--- src/rtl/song_pkg.sv ---
// Shared song memory definitions: entry layout, rest code and writer FSM states.
// The writer and the reader both use this entry format and rest code.
package song_pkg;
  localparam int NOTE_W = 4;
  localparam int DUR_W  = 8;
  localparam logic [NOTE_W-1:0] NOTE_REST = '0;

  typedef struct packed {
    logic [NOTE_W-1:0] note;
    logic [DUR_W-1:0]  dur;
  } entry_t;

  typedef enum logic [2:0] {
    IDLE, ARMED, HOLD, COMMIT, REST_COMMIT, FULL
  } state_t;
endpackage

--- src/rtl/song_writer_if.sv ---
// Song writer bus: record controls, capture inputs and the playback read port.
interface song_writer_if #(
  parameter int ADDR_W = 5,
  parameter int NOTE_W = 4,
  parameter int DUR_W  = 8
);
  logic                    rec;
  logic                    cap;
  logic                    tick;
  logic [NOTE_W-1:0]       note_in;
  logic [ADDR_W-1:0]       rd_addr;
  logic [NOTE_W+DUR_W-1:0] rd_data;
  logic [ADDR_W:0]         song_len;
  logic                    wr_pulse;
  logic                    busy;
  logic                    full;

  modport master (output rec, cap, tick, note_in, rd_addr,
                  input  rd_data, song_len, wr_pulse, busy, full);
  modport slave  (input  rec, cap, tick, note_in, rd_addr,
                  output rd_data, song_len, wr_pulse, busy, full);
endinterface

--- src/rtl/song_writer_cap_sync.sv ---
// cap_sync_edge: 2-FF synchronizer plus rising-edge detect for raw push buttons.
module cap_sync_edge (
  input  logic clk,
  input  logic rst,
  input  logic din,
  output logic lvl,
  output logic rise
);
  logic meta, lvl_d;

  always_ff @(posedge clk or negedge rst) begin
    if (!rst) begin
      meta  <= 1'b0;
      lvl   <= 1'b0;
      lvl_d <= 1'b0;
    end else begin
      meta  <= din;
      lvl   <= meta;
      lvl_d <= lvl;
    end
  end

  assign rise = lvl & ~lvl_d;
endmodule

--- src/rtl/song_writer.sv ---
// Tune recorder: captures {note, duration} entries into a song memory with a registered read port.
// Define SONG_WRITER_REST_EN to also record the gaps between notes as rest entries.
module song_writer #(
  parameter int DEPTH  = 32,
  parameter int ADDR_W = 5,
  parameter int NOTE_W = song_pkg::NOTE_W,
  parameter int DUR_W  = song_pkg::DUR_W
) (
  input logic         clk,
  input logic         rst,
  song_writer_if.slave bus
);
  import song_pkg::*;

  localparam logic [DUR_W-1:0]  DUR_MAX = '1;
  localparam logic [DUR_W-1:0]  DUR_ONE = DUR_W'(1);
  localparam logic [ADDR_W:0]   LEN_ONE = (ADDR_W+1)'(1);
  localparam logic [ADDR_W:0]   LEN_MAX = (ADDR_W+1)'(DEPTH);

  logic cap_s, cap_rise;

  cap_sync_edge u_cap (
    .clk  (clk),
    .rst  (rst),
    .din  (bus.cap),
    .lvl  (cap_s),
    .rise (cap_rise)
  );

  state_t                  state;
  logic                    rec_d;
  logic [NOTE_W-1:0]       note_r;
  logic [DUR_W-1:0]        dur;
  logic [ADDR_W:0]         song_len;
  logic                    wr_pulse;
  logic                    we;
  logic [NOTE_W+DUR_W-1:0] wdata;
  logic [NOTE_W+DUR_W-1:0] mem [DEPTH];
`ifdef SONG_WRITER_REST_EN
  logic [DUR_W-1:0]        gap;
`endif

  // A falling rec suppresses the write even on the commit cycle itself.
  always_comb begin
    we    = 1'b0;
    wdata = {note_r, (dur == '0) ? DUR_ONE : dur};
    if (bus.rec && state == COMMIT) we = 1'b1;
`ifdef SONG_WRITER_REST_EN
    if (bus.rec && state == REST_COMMIT) begin
      we    = 1'b1;
      wdata = {NOTE_W'(NOTE_REST), gap};
    end
`endif
  end

  always_ff @(posedge clk) begin
    if (we) mem[song_len[ADDR_W-1:0]] <= wdata;
  end

  always_ff @(posedge clk or negedge rst) begin
    if (!rst) bus.rd_data <= '0;
    else      bus.rd_data <= mem[bus.rd_addr];
  end

  // rec_d resets high so a rec already asserted at reset release is not an edge.
  always_ff @(posedge clk or negedge rst) begin
    if (!rst) begin
      state    <= IDLE;
      rec_d    <= 1'b1;
      note_r   <= '0;
      dur      <= '0;
      song_len <= '0;
      wr_pulse <= 1'b0;
`ifdef SONG_WRITER_REST_EN
      gap      <= '0;
`endif
    end else begin
      rec_d    <= bus.rec;
      wr_pulse <= 1'b0;
      if (state != IDLE && !bus.rec) begin
        state <= IDLE;
      end else begin
        case (state)
          IDLE: if (bus.rec && !rec_d) begin
            song_len <= '0;
`ifdef SONG_WRITER_REST_EN
            gap      <= '0;
`endif
            state    <= ARMED;
          end
          ARMED: begin
`ifdef SONG_WRITER_REST_EN
            if (bus.tick && song_len != '0 && gap != DUR_MAX) gap <= gap + DUR_ONE;
`endif
            if (cap_rise) begin
              note_r <= bus.note_in;
              dur    <= '0;
`ifdef SONG_WRITER_REST_EN
              state  <= (gap != '0) ? REST_COMMIT : HOLD;
`else
              state  <= HOLD;
`endif
            end
          end
          HOLD: begin
            if (!cap_s) state <= COMMIT;
            else if (bus.tick && dur != DUR_MAX) dur <= dur + DUR_ONE;
          end
          COMMIT: begin
            song_len <= song_len + LEN_ONE;
            wr_pulse <= 1'b1;
`ifdef SONG_WRITER_REST_EN
            gap      <= '0;
`endif
            state    <= (song_len + LEN_ONE == LEN_MAX) ? FULL : ARMED;
          end
`ifdef SONG_WRITER_REST_EN
          // The pressed note proceeds to HOLD unless the rest consumed the last slot.
          REST_COMMIT: begin
            song_len <= song_len + LEN_ONE;
            wr_pulse <= 1'b1;
            gap      <= '0;
            state    <= (song_len + LEN_ONE == LEN_MAX) ? FULL : HOLD;
          end
`endif
          FULL:    state <= FULL;
          default: state <= IDLE;
        endcase
      end
    end
  end

  assign bus.song_len = song_len;
  assign bus.wr_pulse = wr_pulse;
  assign bus.busy     = (state == HOLD) || (state == COMMIT) || (state == REST_COMMIT);
  assign bus.full     = (song_len == LEN_MAX);
endmodule

--- src/flat_wrapper.sv ---
// flat-port wrapper written by rule: the top's interface ports become plain ports
module song_writer_flat import song_pkg::*;
#(
  parameter int DEPTH  = 32,
  parameter int ADDR_W = 5,
  parameter int NOTE_W = song_pkg::NOTE_W,
  parameter int DUR_W  = song_pkg::DUR_W
)
  (clk, rst, bus_rec, bus_cap, bus_tick, bus_note_in, bus_rd_addr, bus_rd_data, bus_song_len, bus_wr_pulse, bus_busy, bus_full);
  song_writer_if #(.ADDR_W(ADDR_W), .NOTE_W(NOTE_W), .DUR_W(DUR_W)) bus_i ();
  input logic clk;
  input logic rst;
  input wire logic [$bits(bus_i.rec)-1:0] bus_rec;
  input wire logic [$bits(bus_i.cap)-1:0] bus_cap;
  input wire logic [$bits(bus_i.tick)-1:0] bus_tick;
  input wire logic [$bits(bus_i.note_in)-1:0] bus_note_in;
  input wire logic [$bits(bus_i.rd_addr)-1:0] bus_rd_addr;
  output wire logic [$bits(bus_i.rd_data)-1:0] bus_rd_data;
  output wire logic [$bits(bus_i.song_len)-1:0] bus_song_len;
  output wire logic [$bits(bus_i.wr_pulse)-1:0] bus_wr_pulse;
  output wire logic [$bits(bus_i.busy)-1:0] bus_busy;
  output wire logic [$bits(bus_i.full)-1:0] bus_full;
  assign bus_i.rec = bus_rec;
  assign bus_i.cap = bus_cap;
  assign bus_i.tick = bus_tick;
  assign bus_i.note_in = bus_note_in;
  assign bus_i.rd_addr = bus_rd_addr;
  assign bus_rd_data = bus_i.rd_data;
  assign bus_song_len = bus_i.song_len;
  assign bus_wr_pulse = bus_i.wr_pulse;
  assign bus_busy = bus_i.busy;
  assign bus_full = bus_i.full;
  song_writer #(.DEPTH(DEPTH), .ADDR_W(ADDR_W), .NOTE_W(NOTE_W), .DUR_W(DUR_W)) u_core (.clk(clk), .rst(rst), .bus(bus_i));
endmodule
--- config.mk ---
export PLATFORM = ihp-sg13g2
export DESIGN_NAME = song_writer_flat
export DESIGN_NICKNAME = d
export VERILOG_FILES = /design/src/rtl/song_pkg.sv /design/src/rtl/song_writer_if.sv /design/src/rtl/song_writer_cap_sync.sv /design/src/rtl/song_writer.sv /design/src/flat_wrapper.sv
export SDC_FILE = /design/constraint.sdc
export NUM_CORES = 1
export LEC_CHECK = 0
export CAP_MARGIN = 25
export CORE_MARGIN = 20
export CORE_UTILIZATION = 55
export CTS_BUF_LIST = sg13g2_buf_2
export CTS_CLUSTER_DIAMETER = 150
export DETAILED_ROUTE_END_ITERATION = 10
export DONT_BUFFER_PORTS = 1
export GPL_TIMING_DRIVEN = 0
export HOLD_SLACK_MARGIN = 0.02
export PLACE_DENSITY = 0.74
export SLEW_MARGIN = 20
export SYNTH_ARGS = -nofsm -noshare
export SYNTH_HDL_FRONTEND = slang
export SYNTH_SLANG_ARGS = --single-unit
--- constraint.sdc ---
create_clock -name clk -period 1.56 [get_ports clk]
set_input_delay 0.156 -clock clk [delete_from_list [all_inputs] [get_ports clk]]
set_output_delay 0.156 -clock clk [all_outputs]
set_load 0.005 [all_outputs]
# ---- Yosys cells after proc, flatten, opt, wreduce, memory -nomap -nowiden
# Memories as Yosys holds them, arrays and structs flattened. A register that Yosys moved wholly into a read port is not among the register bits.
# Cells that the tools add are included.
dict set report word_totals {
  regBits 26
  ram_bits 384
  input_bits 14
  out_inout_bits 21
  wordCells 66
  mem_count 1
}
# memory words width rd rd_clocked_by_memory_dff write_ports line
set mem_list {}
lappend mem_list {u_core.mem 32 12 1 1 1 song_writer.sv:38} ;# logic [NOTE_W+DUR_W-1:0] mem [DEPTH];
dict set report op_classes {
  n_addsub 2
  eq_ne 15
  muxes 18
  bitwise_logic 3
  reduce_logical 18
}
# operator n
set op_table {}
lappend op_table {{8-bit 2-to-1 mux} 4}
lappend op_table {{8-bit one-hot mux with 2 select lines} 1}
lappend op_table {{3-bit 2-to-1 mux} 5}
lappend op_table {{3-bit one-hot mux with 5 select lines} 1}
lappend op_table {{6-bit == test (second input constant)} 2}
lappend op_table {{6-bit one-hot mux with 2 select lines} 1}
lappend op_table {{3-bit AND reduction} 3}
lappend op_table {{8-bit by 1-bit adder with 8-bit output (second input constant)} 1}
lappend op_table {{8-bit zero test} 1}
lappend op_table {{8-bit != test (second input constant)} 1}
lappend op_table {{6-bit by 1-bit adder with 6-bit output (second input constant)} 1}
lappend op_table {{3-bit by 2-bit == test with 1-bit output (second input constant)} 2}
lappend op_table {{3-bit == test (second input constant)} 2}
lappend op_table {{6-bit 2-to-1 mux} 1}
lappend op_table {{2-bit by 1-bit != test with 1-bit output (second input constant)} 3}
lappend op_table {{3-bit by 1-bit != test with 1-bit output (second input constant)} 2}
lappend op_table {{1-bit 2-to-1 mux} 5}
lappend op_table {{5-bit AND reduction} 1}
lappend op_table {{1-bit logical AND} 4}
lappend op_table {{2-bit nonzero test} 2}
lappend op_table {{3-bit by 1-bit == test with 1-bit output (second input constant)} 1}
lappend op_table {{1-bit zero test} 3}
lappend op_table {{3-bit zero test} 1}
lappend op_table {{3-bit by 2-bit != test with 1-bit output (second input constant)} 1}
lappend op_table {{5 further kinds} 7}

# ---- Longest topological paths before layout
# Gate-level depths: netlist (run 1).
dict set report logic_depth {
  depth_word 5
  mapped_depth 9
  ltp_nobuf 5
}

# ---- By module
# From an unflattened synthesis (run 1), not the netlist that was laid out.
dict set report hier_totals {
  hier_cells 1436
  area_unflattened_um2 36876.8
}
# mod instances cells_per_inst area_each_um2 seq_area_each_um2
set modules_own_cells {}
lappend modules_own_cells {song_writer 1 1432 36717.1 20526.3}
lappend modules_own_cells {cap_sync_edge 1 4 159.7 147.0}

# ---- Worst setup path after synthesis (run 1)
# No wires, ideal clock.
dict set report synth_timing {
  path_type {reg-to-reg}
  from {register u_core.state[0]}
  to {memory u_core.mem[31][10] in the netlist's numbering}
  arrival_time_ns 1.068
  slack_ns 0.370
  stages_incl_launch_ff 10
  period_less_slack_ns 1.190
  cell_sequence {dfrbpq_1 buf_8 and2_2 buf_8 nand4_1 buf_4 nor2_1 buf_8 buf_16 mux2_1}
}
dict set report synth_between {
  elab_chain_cells 5
}
# element line
set synth_lines {}
lappend synth_lines {{start: declaration} song_writer.sv:30} ;# state_t state;
lappend synth_lines {{start signal: assignment} song_writer.sv:115} ;# state <= (song_len + LEN_ONE == LEN_MAX) ? FULL : ARMED;
lappend synth_lines {{3-bit by 2-bit == test with 1-bit output} song_writer.sv:47} ;# if (bus.rec && state == COMMIT) we = 1'b1;
lappend synth_lines {{1-bit logical AND} song_writer.sv:47}
lappend synth_lines {{1-bit 2-to-1 mux} song_writer.sv:47}
lappend synth_lines {{1-bit 2-to-1 mux} song_writer.sv:57} ;# if (we) mem[song_len[ADDR_W-1:0]] <= wdata;
lappend synth_lines {{1-bit 2-to-1 mux (not written as such)} song_writer.sv:57}
lappend synth_lines {{end: declaration} song_writer.sv:38}
# No other way between the ends.

==> results of run 1 <==
per-layer routing:
metal / vias to the layer above / GRT usage / part of all wire
Metal5: - / 0 / 0.00019
Metal4: 4 / 0.002662 / 0.026
Metal3: 251 / 0.1910 / 0.46
Metal2: 6018 / 0.2685 / 0.51
Metal1: 6261 / - / -
where the power goes:
| part | switching [W] | internal (W) | total, W |
|---|---|---|---|
| logic | 0.00105 | 0.000580 | 0.00163 |
| clock network | 0.00235 | 0.000831 | 0.00318 |
| registers | 0.0000332 | 0.0146 | 0.0146 |
| total | 0.00343 | 0.0160 | 0.0194 |
through the flow:
stage          setup TNS [ps]  instances  total power [W]    util  area (um^2)
6_report               -29.70       2012          0.01941  0.6349        41210
5_1_grt                -16.51       2012          0.01981  0.6349        41210
4_1_cts                -1.347       1973          0.01932  0.6273        40720
3_5_place_dp           -42530       1889          0.01654  0.6121        39740
3_3_place_gp                0       1783          0.01634  0.6003        38970
2_1_floorplan               0       1783          0.01595       -        38970
sequential cells by signal (all words and copies together) (netlist names):
signal and count:
u_core.dur 8, u_core.mem 384, u_core.bus.rd_data 12, u_core.rec_d 1, u_core.state 3, u_core.bus.song_len 6, u_core.u_cap.lvl_d 1, u_core.u_cap.meta 1
u_core.note_r 4, u_core.u_cap.lvl 1, u_core.bus.wr_pulse 1
cells in the mapped netlist, types with 13 or more instances:
library cell / count
dfrbpq_1: 422
mux2_1: 363
mux4_1: 87
o21ai_1: 63
nor2_1: 51
buf_1: 50
buf_8: 40
a21oi_1: 39
nand2b_1: 37
buf_4: 33
nand2_1: 30
buf_2: 27
nor2_2: 27
nor2b_1: 15
or2_1: 15
inv_1: 13
cells by family after synthesis:
group	count (synthesis)
buffers and inverters	166
AND/OR/NAND/NOR	240
other	1
XOR/XNOR	4
flip-flops	422
multiplexers	450
AO/OA/AOI/OAI	117
final cells by class:
type | count | area share
Timing Repair Buffer | 164 | 0.03954
Tie cell | 384 | 0.06762
Sequential cell | 422 | 0.5017
Multi-Input combinational cell | 811 | 0.3223
Inverter | 13 | 0.001717
Clock buffer | 65 | 0.01431
Clock inverter | 1 | 0.0001761
Buffer | 152 | 0.05261
worst paths after layout:
| check | to | cells after the start |
|---|---|---|
| worst max-delay path | u_core.bus.rd_data[11] | 10 |
| worst min-delay path | u_core.note_r[3] | 2 |
| worst max register to register | u_core.mem[1][8] | 9 |
| worst min register to register | u_core.u_cap.lvl | 0 |
| max in group asynchronous | u_core.dur[6] | 5 |
| min in group asynchronous | u_core.note_r[1] | 2 |
timing repair:
item                       4_1_cts  5_1_grt
resized for setup               63       35
setup buffers                    9       32
hold buffers                    10        1
hold endpoints to repair        58        1
setup endpoints to repair      252      234
pin swaps                        8       17
==> metrics, run 1 <==
port buffer count 0; GRT Overall Usage 0.1136; Setup Skew approximately 47 ps; layout cell share with drive strength beyond 1 0.1317; main combinational cell family by area after synthesis multiplexers; I/O Pins 35; clk buf depth 3; TritonCTS Sinks ~420; CP most frequent cell buf_2; Routed Metal3 length 36,450 um; compound-cell area share of the yosys netlist 0.03078; Worst EP required approximately 1900 ps; Seq/Total Area, Yosys 0.5713; DIE WIDTH a little under 300 um; post-synthesis xor/xnor area fraction 0.001605; Lkg Pwr ~1700 nW; Setup violations, final 1; initial antenna violation count 1; Vias roughly 13k; Max Cap Viol 0; top-area cell type share of the netlist area 0.5713; most frequent cells in the layout 420 x dfrbpq_1, 384 x tiehi, 363 x mux2_1, 147 x buf_1, 118 x buf_2; Worst Hold Class in2reg; max-fanout violation count 0; family with the most delay on the worst path buffers and inverters; CP peak stage delay 300 ps; die height 296.5 um; Worst Setup End Kind register; Min Clock Period, post-route ~1600 ps; vias per cell around 6.2; Placer Congestion roughly 0.48; core footprint 64,920 um^2; origin of the worst setup path bus_rd_addr[0]; Post-Syn Area 36,190 um^2; fmax approximately 0.63 GHz; Routed Metal4 length 2016 um; Crit path arrival time roughly 1900 ps; FF+latch area between 20,000 and 25,000 um^2; crit path max fanout 8; latest clock arrival within the worst-skew pair approximately 560 ps; Final HPWL DP 60,310 um; startpoint types input port; mux contribution to synthesized area 0.2736; DRC 0; Slew headroom 0.7666; CTS tree done; worst reg2reg path startpoint u_core.state[0]; Starting Density 0.5574; max-slew violation count 0; largest net degree at the start of global routing 39; Layout area overhead 13.89%; CP bufs+invs 7; largest cells by area after synthesis dfrbpq_1 57%, mux2_1 18%, mux4_1 9.2%, buf_8 2.6%, o21ai_1 1.6%; WL per Instance a little under 40 um; standard-cell rows 67; CTS Buf Count between 60 and 70; hold_ws ~110 ps; CP Cell Sequence buf_2 > buf_4 > buf_2 > buf_8 > buf_2 > buf_2 > buf_2 > mux4_1 > o21ai_1 > nor4_1; CP max stage cell nor4_1; failing checks negative setup slack; most common cell after layout, fill and taps aside dfrbpq_1; post-synth cell types 38; fillcell total between 3k and 4k; #FFs+latches synth roughly 420; synthesized area per cell 25.85 um^2; Setup WS pre-CTS -1086 ps; number of H-tree levels 3; wire length of the first global-routing pass roughly 110,000 um; Reg clk slew, reported paths ~90 ps; Least-Margin Pin Slew between 500 and 600 ps; top_reg_cell synth dfrbpq_1; fin nets between 2k and 2.5k; initial DRC count roughly 660; maximum vdd drop 4.610 mV; min-delay src bus_note_in[3]; routed wire length approximately 78,000 um; Yosys warnings 1; Setup CP Type in2reg; n_taps 0; vias in the first global route 13.08k; cells after synthesis roughly 1.4k; number of diodes 0; Overflow after GRT 0; outcome finished with violations; router iterations before antenna repair 4; antenna-violating nets left 0; Pwr Density between 400 and 500 nW/um^2; Final WS setup -29.70 ps; fin crit share 1.019; Final Hold Vio Count 0; area occupied by multi-input gates 13,280 um^2; leading area contributor after synthesis dfrbpq_1; R2R Setup Slk 70 ps; simple-gate share of the synthesized area 0.06067; DIE AREA about 88,000 um^2; post-route Metal2 wirelength 40,020 um; clk root buf buf_2
(Power assumes the default switching activity.)
==> run 2: changes to the inputs <==
--- a/config.mk
+++ b/config.mk
@@ -6,6 +6,7 @@
 export NUM_CORES = 1
 export LEC_CHECK = 0
 export CAP_MARGIN = 25
+export CORE_ASPECT_RATIO = 0.9
 export CORE_MARGIN = 20
 export CORE_UTILIZATION = 55
 export CTS_BUF_LIST = sg13g2_buf_2
@@ -15,7 +16,7 @@
 export GPL_TIMING_DRIVEN = 0
 export HOLD_SLACK_MARGIN = 0.02
 export PLACE_DENSITY = 0.74
-export SLEW_MARGIN = 20
+export SLEW_MARGIN = 25
 export SYNTH_ARGS = -nofsm -noshare
 export SYNTH_HDL_FRONTEND = slang
 export SYNTH_SLANG_ARGS = --single-unit
==> run 2 against run 1 <==
The flow still finishes with violations (negative setup slack). Worst setup slack improved by 17 ps. Wire length shrank 0.85%. Highest routed layer unchanged. Critical path type unchanged. Global-route usage decreased by 0.080 points. Clock-buffer cell count unchanged.
==> metrics, run 2 (synthesis gave the netlist of run 1 again) <==
WL per Instance 38.72 um (-0.75%); CP bufs+invs 5 (-2); wire length of the first global-routing pass 110,700 um (about the same); max-slew violation count 0 (unchanged); die height 283.3 um (-4.4%); Starting Density 0.5633 (+0.005857); number of H-tree levels 3 (unchanged); hold path depth 2 (unchanged); startpoint types input port; Placer Congestion 0.4876 (+1.1%); CP peak stage delay 360 ps (+60 ps); vias in the first global route 13.28k (+1.6%); vias per cell 6.227 (about the same); crit path max fanout 8 (unchanged); Worst Setup End Kind register; Least-Margin Pin Slew 589.2 ps (+3.887 ps); Metal3 Use GR 0.1988 (+0.007815); fin nets 2,022 (-0.099%); layout cell share with drive strength beyond 1 0.1338 (+0.002121); hold path endpoint u_core.rec_d; DIE AREA 87,940 um^2 (about the same); Final Instance Area 41,190 um^2 (about the same); router iterations before antenna repair 4 (unchanged); fmax 0.6359 GHz (+1.1%); Non-Filler Instances 2,010 (-0.099%); most common cell after layout, fill and taps aside dfrbpq_1; Final WS setup -12.65 ps (+17.06 ps); port buffer count 0 (unchanged); TritonCTS Sinks 422 (unchanged); Pwr Density 470.5 nW/um^2 (about the same); initial DRC count 701 (+6.5%); CTS tree done; worst-case reg-to-reg path depth 9 (unchanged); placed cells 1,889 (unchanged); Setup violations, final 1 (unchanged); number of diodes 0 (unchanged); Crit path arrival time 1870 ps (-60 ps); DRC 0 (unchanged); Min Clock Period, post-route 1573 ps (-17.06 ps); gr busiest metal Metal2; Worst EP required 1850 ps (-50 ps); Layout area overhead 13.82% (about the same); R2R Setup Slk 40 ps (-30 ps); family with the most delay on the worst path buffers and inverters; outcome finished with violations; max-fanout violation count 0 (unchanged); Lkg Pwr 1688 nW (-1.7%); Setup Skew 46.74 ps (-0.4516 ps); maximum vdd drop 5.309 mV (+15%); worst reg2reg path startpoint u_core.state[1]; Final HPWL DP 60,630 um (+0.53%); most frequent cells in the layout 420 x dfrbpq_1, 384 x tiehi, 363 x mux2_1, 144 x buf_1, 126 x buf_2; Slew headroom 0.7650 (-0.001550); Reg clk slew, reported paths 90 ps (about the same); Worst R2R End u_core.mem[29][10]; CP max stage cell buf_1; clk buf depth 3 (unchanged); initial antenna violation count 1 (unchanged); Setup CP Type in2reg; DIE WIDTH 310.4 um (+4.7%); Setup WS pre-CTS -1070 ps (+15.66 ps); DP Area 39,740 um^2 (unchanged); CTS Buf Count 62 (unchanged); latest clock arrival within the worst-skew pair 530 ps (-30 ps); max reg flops 384 (unchanged); I/O Pins 35 (unchanged); clk root buf buf_2; origin of the worst setup path bus_rd_addr[1]; routed wire length 77,820 um (-0.85%); grt Metal2 use 0.2557 (-0.01279); Final Util 0.6412 (+0.006304); fin crit share 1.008 (-0.01093); Max Cap Viol 0 (unchanged); Final Hold Vio Count 0 (unchanged); Vias 12.52k (-0.14%); largest net degree at the start of global routing 39 (unchanged); core footprint 64,240 um^2 (-1.0%); GRT Overall Usage 0.1128 (-0.0008005); CP Cell Sequence buf_4 > buf_4 > buf_2 > buf_4 > buf_1 > mux4_1 > nand2b_1 > o21ai_1 > nor4_1; n_taps 0 (unchanged); CP most frequent cell buf_4; min-delay src bus_rec; Worst Hold Class in2reg; standard-cell rows 63 (-6.0%); antenna-violating nets left 0 (unchanged); WP depth 9 (-1); Metal4 Usage GRT 0.001989 (-0.0006728); Overflow after GRT 0 (unchanged); failing checks negative setup slack
-- run 2: how the worst max path moves through the flow --
stage                                  endpoint
after floorplan              u_core.mem[31][10]
after global placement    u_core.bus.rd_data[2]
after detailed placement  u_core.bus.rd_data[2]
after CTS                     u_core.mem[30][5]
after global routing          u_core.mem[13][9]
final                     u_core.bus.rd_data[6]
-- run 2: report_power, final --
group | total (W) | internal (W) | switching, W
Combinational | 0.00160 | 0.000581 | 0.00102
Clock | 0.00318 | 0.000833 | 0.00235
Sequential | 0.0146 | 0.0146 | 0.0000355
-- run 2: metal layers --
metal	routed length, um	up-vias
Metal1	-	6253
Metal2	37990	5977
Metal3	37690	285
Metal4	2128	2
Metal5	14	-
-- run 2: stage by stage --
| stage | total power [W] | hold WS [ps] | setup TNS [ps] |
|---|---|---|---|
| finish | 0.01938 | 131.6 | -12.65 |
| global route | 0.01980 | 67.17 | -102.0 |
| CTS | 0.01930 | 108.5 | -0.8160 |
| detailed placement | 0.01651 | 186.0 | -42000 |
| global placement | 0.01632 | 188.4 | -20.64 |
| floorplan | 0.01595 | 183.6 | 0 |
-- run 2: area by class of cell --
cell class | instances | area [um^2]
buffer | 152 | 2170
clock buffer | 65 | 589.7
clock inverter | 1 | 7.258
fill | 2954 | 23050
inverter | 13 | 70.76
multi-input combinational | 811 | 13310
sequential | 422 | 20680
tie | 384 | 2787
timing repair buffer | 162 | 1575
-- run 2: repair_timing --
item | CTS | global route
pin swaps | 9 | 13
setup buffers | 11 | 30
setup endpoints to repair | 252 | 209
endpoints found under the hold margin | 54 | 0
gates resized for setup | 63 | 33
hold buffers | 10 | 0
==> run 3: changes to the inputs <==
--- a/config.mk
+++ b/config.mk
@@ -15,7 +15,7 @@
 export DONT_BUFFER_PORTS = 1
 export GPL_TIMING_DRIVEN = 0
 export HOLD_SLACK_MARGIN = 0.02
-export PLACE_DENSITY = 0.74
+export PLACE_DENSITY = 0.77
 export SLEW_MARGIN = 25
 export SYNTH_ARGS = -nofsm -noshare
 export SYNTH_HDL_FRONTEND = slang
==> constraint.sdc (replaced) <==
create_clock -name clk -period 1.27 [get_ports clk]
set_input_delay 0.127 -clock clk [delete_from_list [all_inputs] [get_ports clk]]
set_output_delay 0.127 -clock clk [all_outputs]
set_load 0.005 [all_outputs]
==> run 3 against run 2 <==
Combinational power grew 41%. Non-clock buffer count grew 65. Flip-flop and latch count is the same. Largest cell class unchanged. Worst setup slack lost 54 ps. Cell area grew 8.2%. The run still ends with negative setup slack unresolved. Critical path depth shrank 2. Final cell count grew 3.2%. Total power grew 25%. Core utilization grew 5.3 points. Clock power grew 25%. Die area is the same.
==> metrics, run 3 (synthesis gave the netlist of run 1 again) <==
Setup Skew 43.07 ps (-3.668 ps); Non-Filler Instances 2,075 (+3.2%); n_taps 0 (unchanged); fin nets 2,087 (+3.2%); antenna-violating nets left 0 (unchanged); WL per Instance 40.64 um (+5.0%); RSZ-0062 raised after global routing yes; DIE WIDTH 310.4 um (unchanged); vias per cell 6.386 (+2.5%); worst-case reg-to-reg path depth 7 (-2); standard-cell rows 63 (unchanged); Layout area overhead 23.18%; Setup CP Type reg2reg; failing checks negative setup slack; CTS tree done; number of diodes 0 (unchanged); maximum vdd drop 14.71 mV (+180%); core footprint 64,240 um^2 (unchanged); post-route Metal2 wirelength 41,310 um (+8.7%); Setup violations, final 147 (+146); Starting Density 0.5633 (unchanged); Final HPWL DP 59,830 um (-1.3%); Pwr Density 541.8 nW/um^2 (+15%); Lkg Pwr 1597 nW (-5.4%); clk buf depth 3 (unchanged); most common cell after layout, fill and taps aside dfrbpq_1; Final WS setup -67.02 ps (-54.37 ps); initial DRC count 848 (+21%); family with the most delay on the worst path simple AND/OR/NAND/NOR gates; Reg clk slew, reported paths 90 ps (about the same); largest net degree at the start of global routing 39 (unchanged); Vias 13.25k (+5.9%); Worst R2R End u_core.mem[29][3]; Min Clock Period, post-route approximately 1300 ps; Slew headroom 0.7558 (-0.009173); Final Hold Vio Count 0 (unchanged); placed cells 1,889 (unchanged); CP peak stage delay 230 ps (-130 ps); Routed Metal4 length 3235 um (+52%); Worst Setup End Kind register; CP most frequent cell buf_8; max-slew violation count 0 (unchanged); Worst EP required 1660 ps (-190 ps); fmax ~0.75 GHz; min-delay src bus_rd_addr[3]; hold path depth 4 (+2); max reg flops 384 (unchanged); DIE AREA 87,940 um^2 (unchanged); latest clock arrival within the worst-skew pair 530 ps (about the same); most frequent cells in the layout 413 x dfrbpq_1, 384 x tiehi, 363 x mux2_1, 131 x buf_2, 126 x buf_1; R2R Setup Slk -70 ps (-110 ps); routed wire length 84,320 um (+8.3%); hold path endpoint u_core.bus.rd_data[3]; worst reg2reg path startpoint u_core.state[2]; startpoint types register; GRT Overall Usage 0.1196 (+0.006766); Worst Hold Class in2reg; clk root buf buf_2; max-fanout violation count 0 (unchanged); fin crit share 1.053; initial antenna violation count 1 (unchanged); CP max stage cell dfrbpq_2; Overflow after GRT 0 (unchanged); CP bufs+invs 3 (-2); Overall Power 0.02415 W (+25%); router iterations before antenna repair 5 (+1); CTS Buf Count 62 (unchanged); layout cell share with drive strength beyond 1 0.1855 (+0.05171); TritonCTS Sinks 422 (unchanged); DRC 0 (unchanged); Max Cap Viol 0 (unchanged); crit path max fanout 8 (unchanged); Routed Metal3 length 39,640 um (+5.2%); Placer Congestion 0.4883 (+0.14%); wire length of the first global-routing pass 116,900 um (+5.6%); I/O Pins 35 (unchanged); vias in the first global route 13.64k (+2.7%); Least-Margin Pin Slew 612.2 ps (+23.00 ps); number of H-tree levels 3 (unchanged); port buffer count 0 (unchanged); CP Cell Sequence nor2b_2 > nand4_1 > buf_8 > nor2_2 > buf_8 > buf_16 > mux2_1; Crit path arrival time 1720 ps (-150 ps); outcome finished with violations; die height 283.3 um (unchanged)
run 3: cell count changes in the layout (fill, tap and decap cells not counted), moves of 11 or more:
cell / delta
buf_1: -18
buf_16: +63
a21oi_1: -11
a21oi_2: +11
buf_4: -12
buf_8: +27
run 3: worst max path at each step:
stage                          from                    end  slack (ps)  depth (start not counted)
detailed placement   bus_rd_addr[0]  u_core.bus.rd_data[7]       -1270                         10
global placement     bus_rd_addr[0]  u_core.bus.rd_data[2]        -270                          7
floorplan           u_core.state[0]     u_core.mem[31][10]          80                          9
global route        u_core.state[2]      u_core.mem[29][3]        -130                          7
CTS                 u_core.state[0]      u_core.mem[11][6]         -90                         10
finish              u_core.state[2]      u_core.mem[29][3]         -70                          7
run 3: timing repair:
item / 4_1_cts / 5_1_grt
pin swaps: 36 / 34
hold buffers: 10 / 0
endpoints found under the setup margin: 362 / 405
gates resized for setup: 257 / 109
setup buffers: 81 / 48
endpoints found under the hold margin: 57 / 0
run 3: layout make-up:
cell class                 count  area (um^2)
sequential                   422        20690
fill                        2615        19660
multi-input combinational    811        13450
timing repair buffer         238         4788
tie                          384         2787
buffer                       141         2192
clock buffer                  65        589.7
inverter                      13        72.58
clock inverter                 1        7.258
run 3: worst reg2reg max path, stage delays in order (launching register included):
cell and delay, ps:
dfrbpq_2 230, nor2b_2 130, nand4_1 230, buf_8 150
nor2_2 130, buf_8 120, buf_16 70, mux2_1 150
run 3: power breakdown:
group / switching (W) / internal, W / total [W]
sequential: 0.0000485 / 0.0179 / 0.0179
combinational: 0.00135 / 0.000906 / 0.00226
clock: 0.00294 / 0.00102 / 0.00396
total: 0.00433 / 0.0198 / 0.0242
run 3: per-stage QoR:
| step | setup TNS, ps | cell area [um^2] | utilization | setup WS, ps | hold slack, ps |
|---|---|---|---|---|---|
| 2_1_floorplan | 0 | 38970 | - | 79.53 | 159.2 |
| 3_3_place_gp | -4133 | 38970 | 0.6066 | -271.4 | 159.4 |
| 3_5_place_dp | -123080 | 39740 | 0.6185 | -1272 | 159.4 |
| 4_1_cts | -5963 | 43370 | 0.6751 | -85.02 | 63.06 |
| 5_1_grt | -20690 | 44580 | 0.6939 | -130.2 | 32.76 |
| 6_report | -4081 | 44580 | 0.6939 | -67.02 | 90.79 |
run 3: routing by layer:
metal   vias up  part of all wire  global-route usage
Metal5        -            0.0017                   0
Metal4       11             0.038            0.003348
Metal3      395              0.47              0.2056
Metal2     6454              0.49              0.2764
Metal1     6391                 -                   -
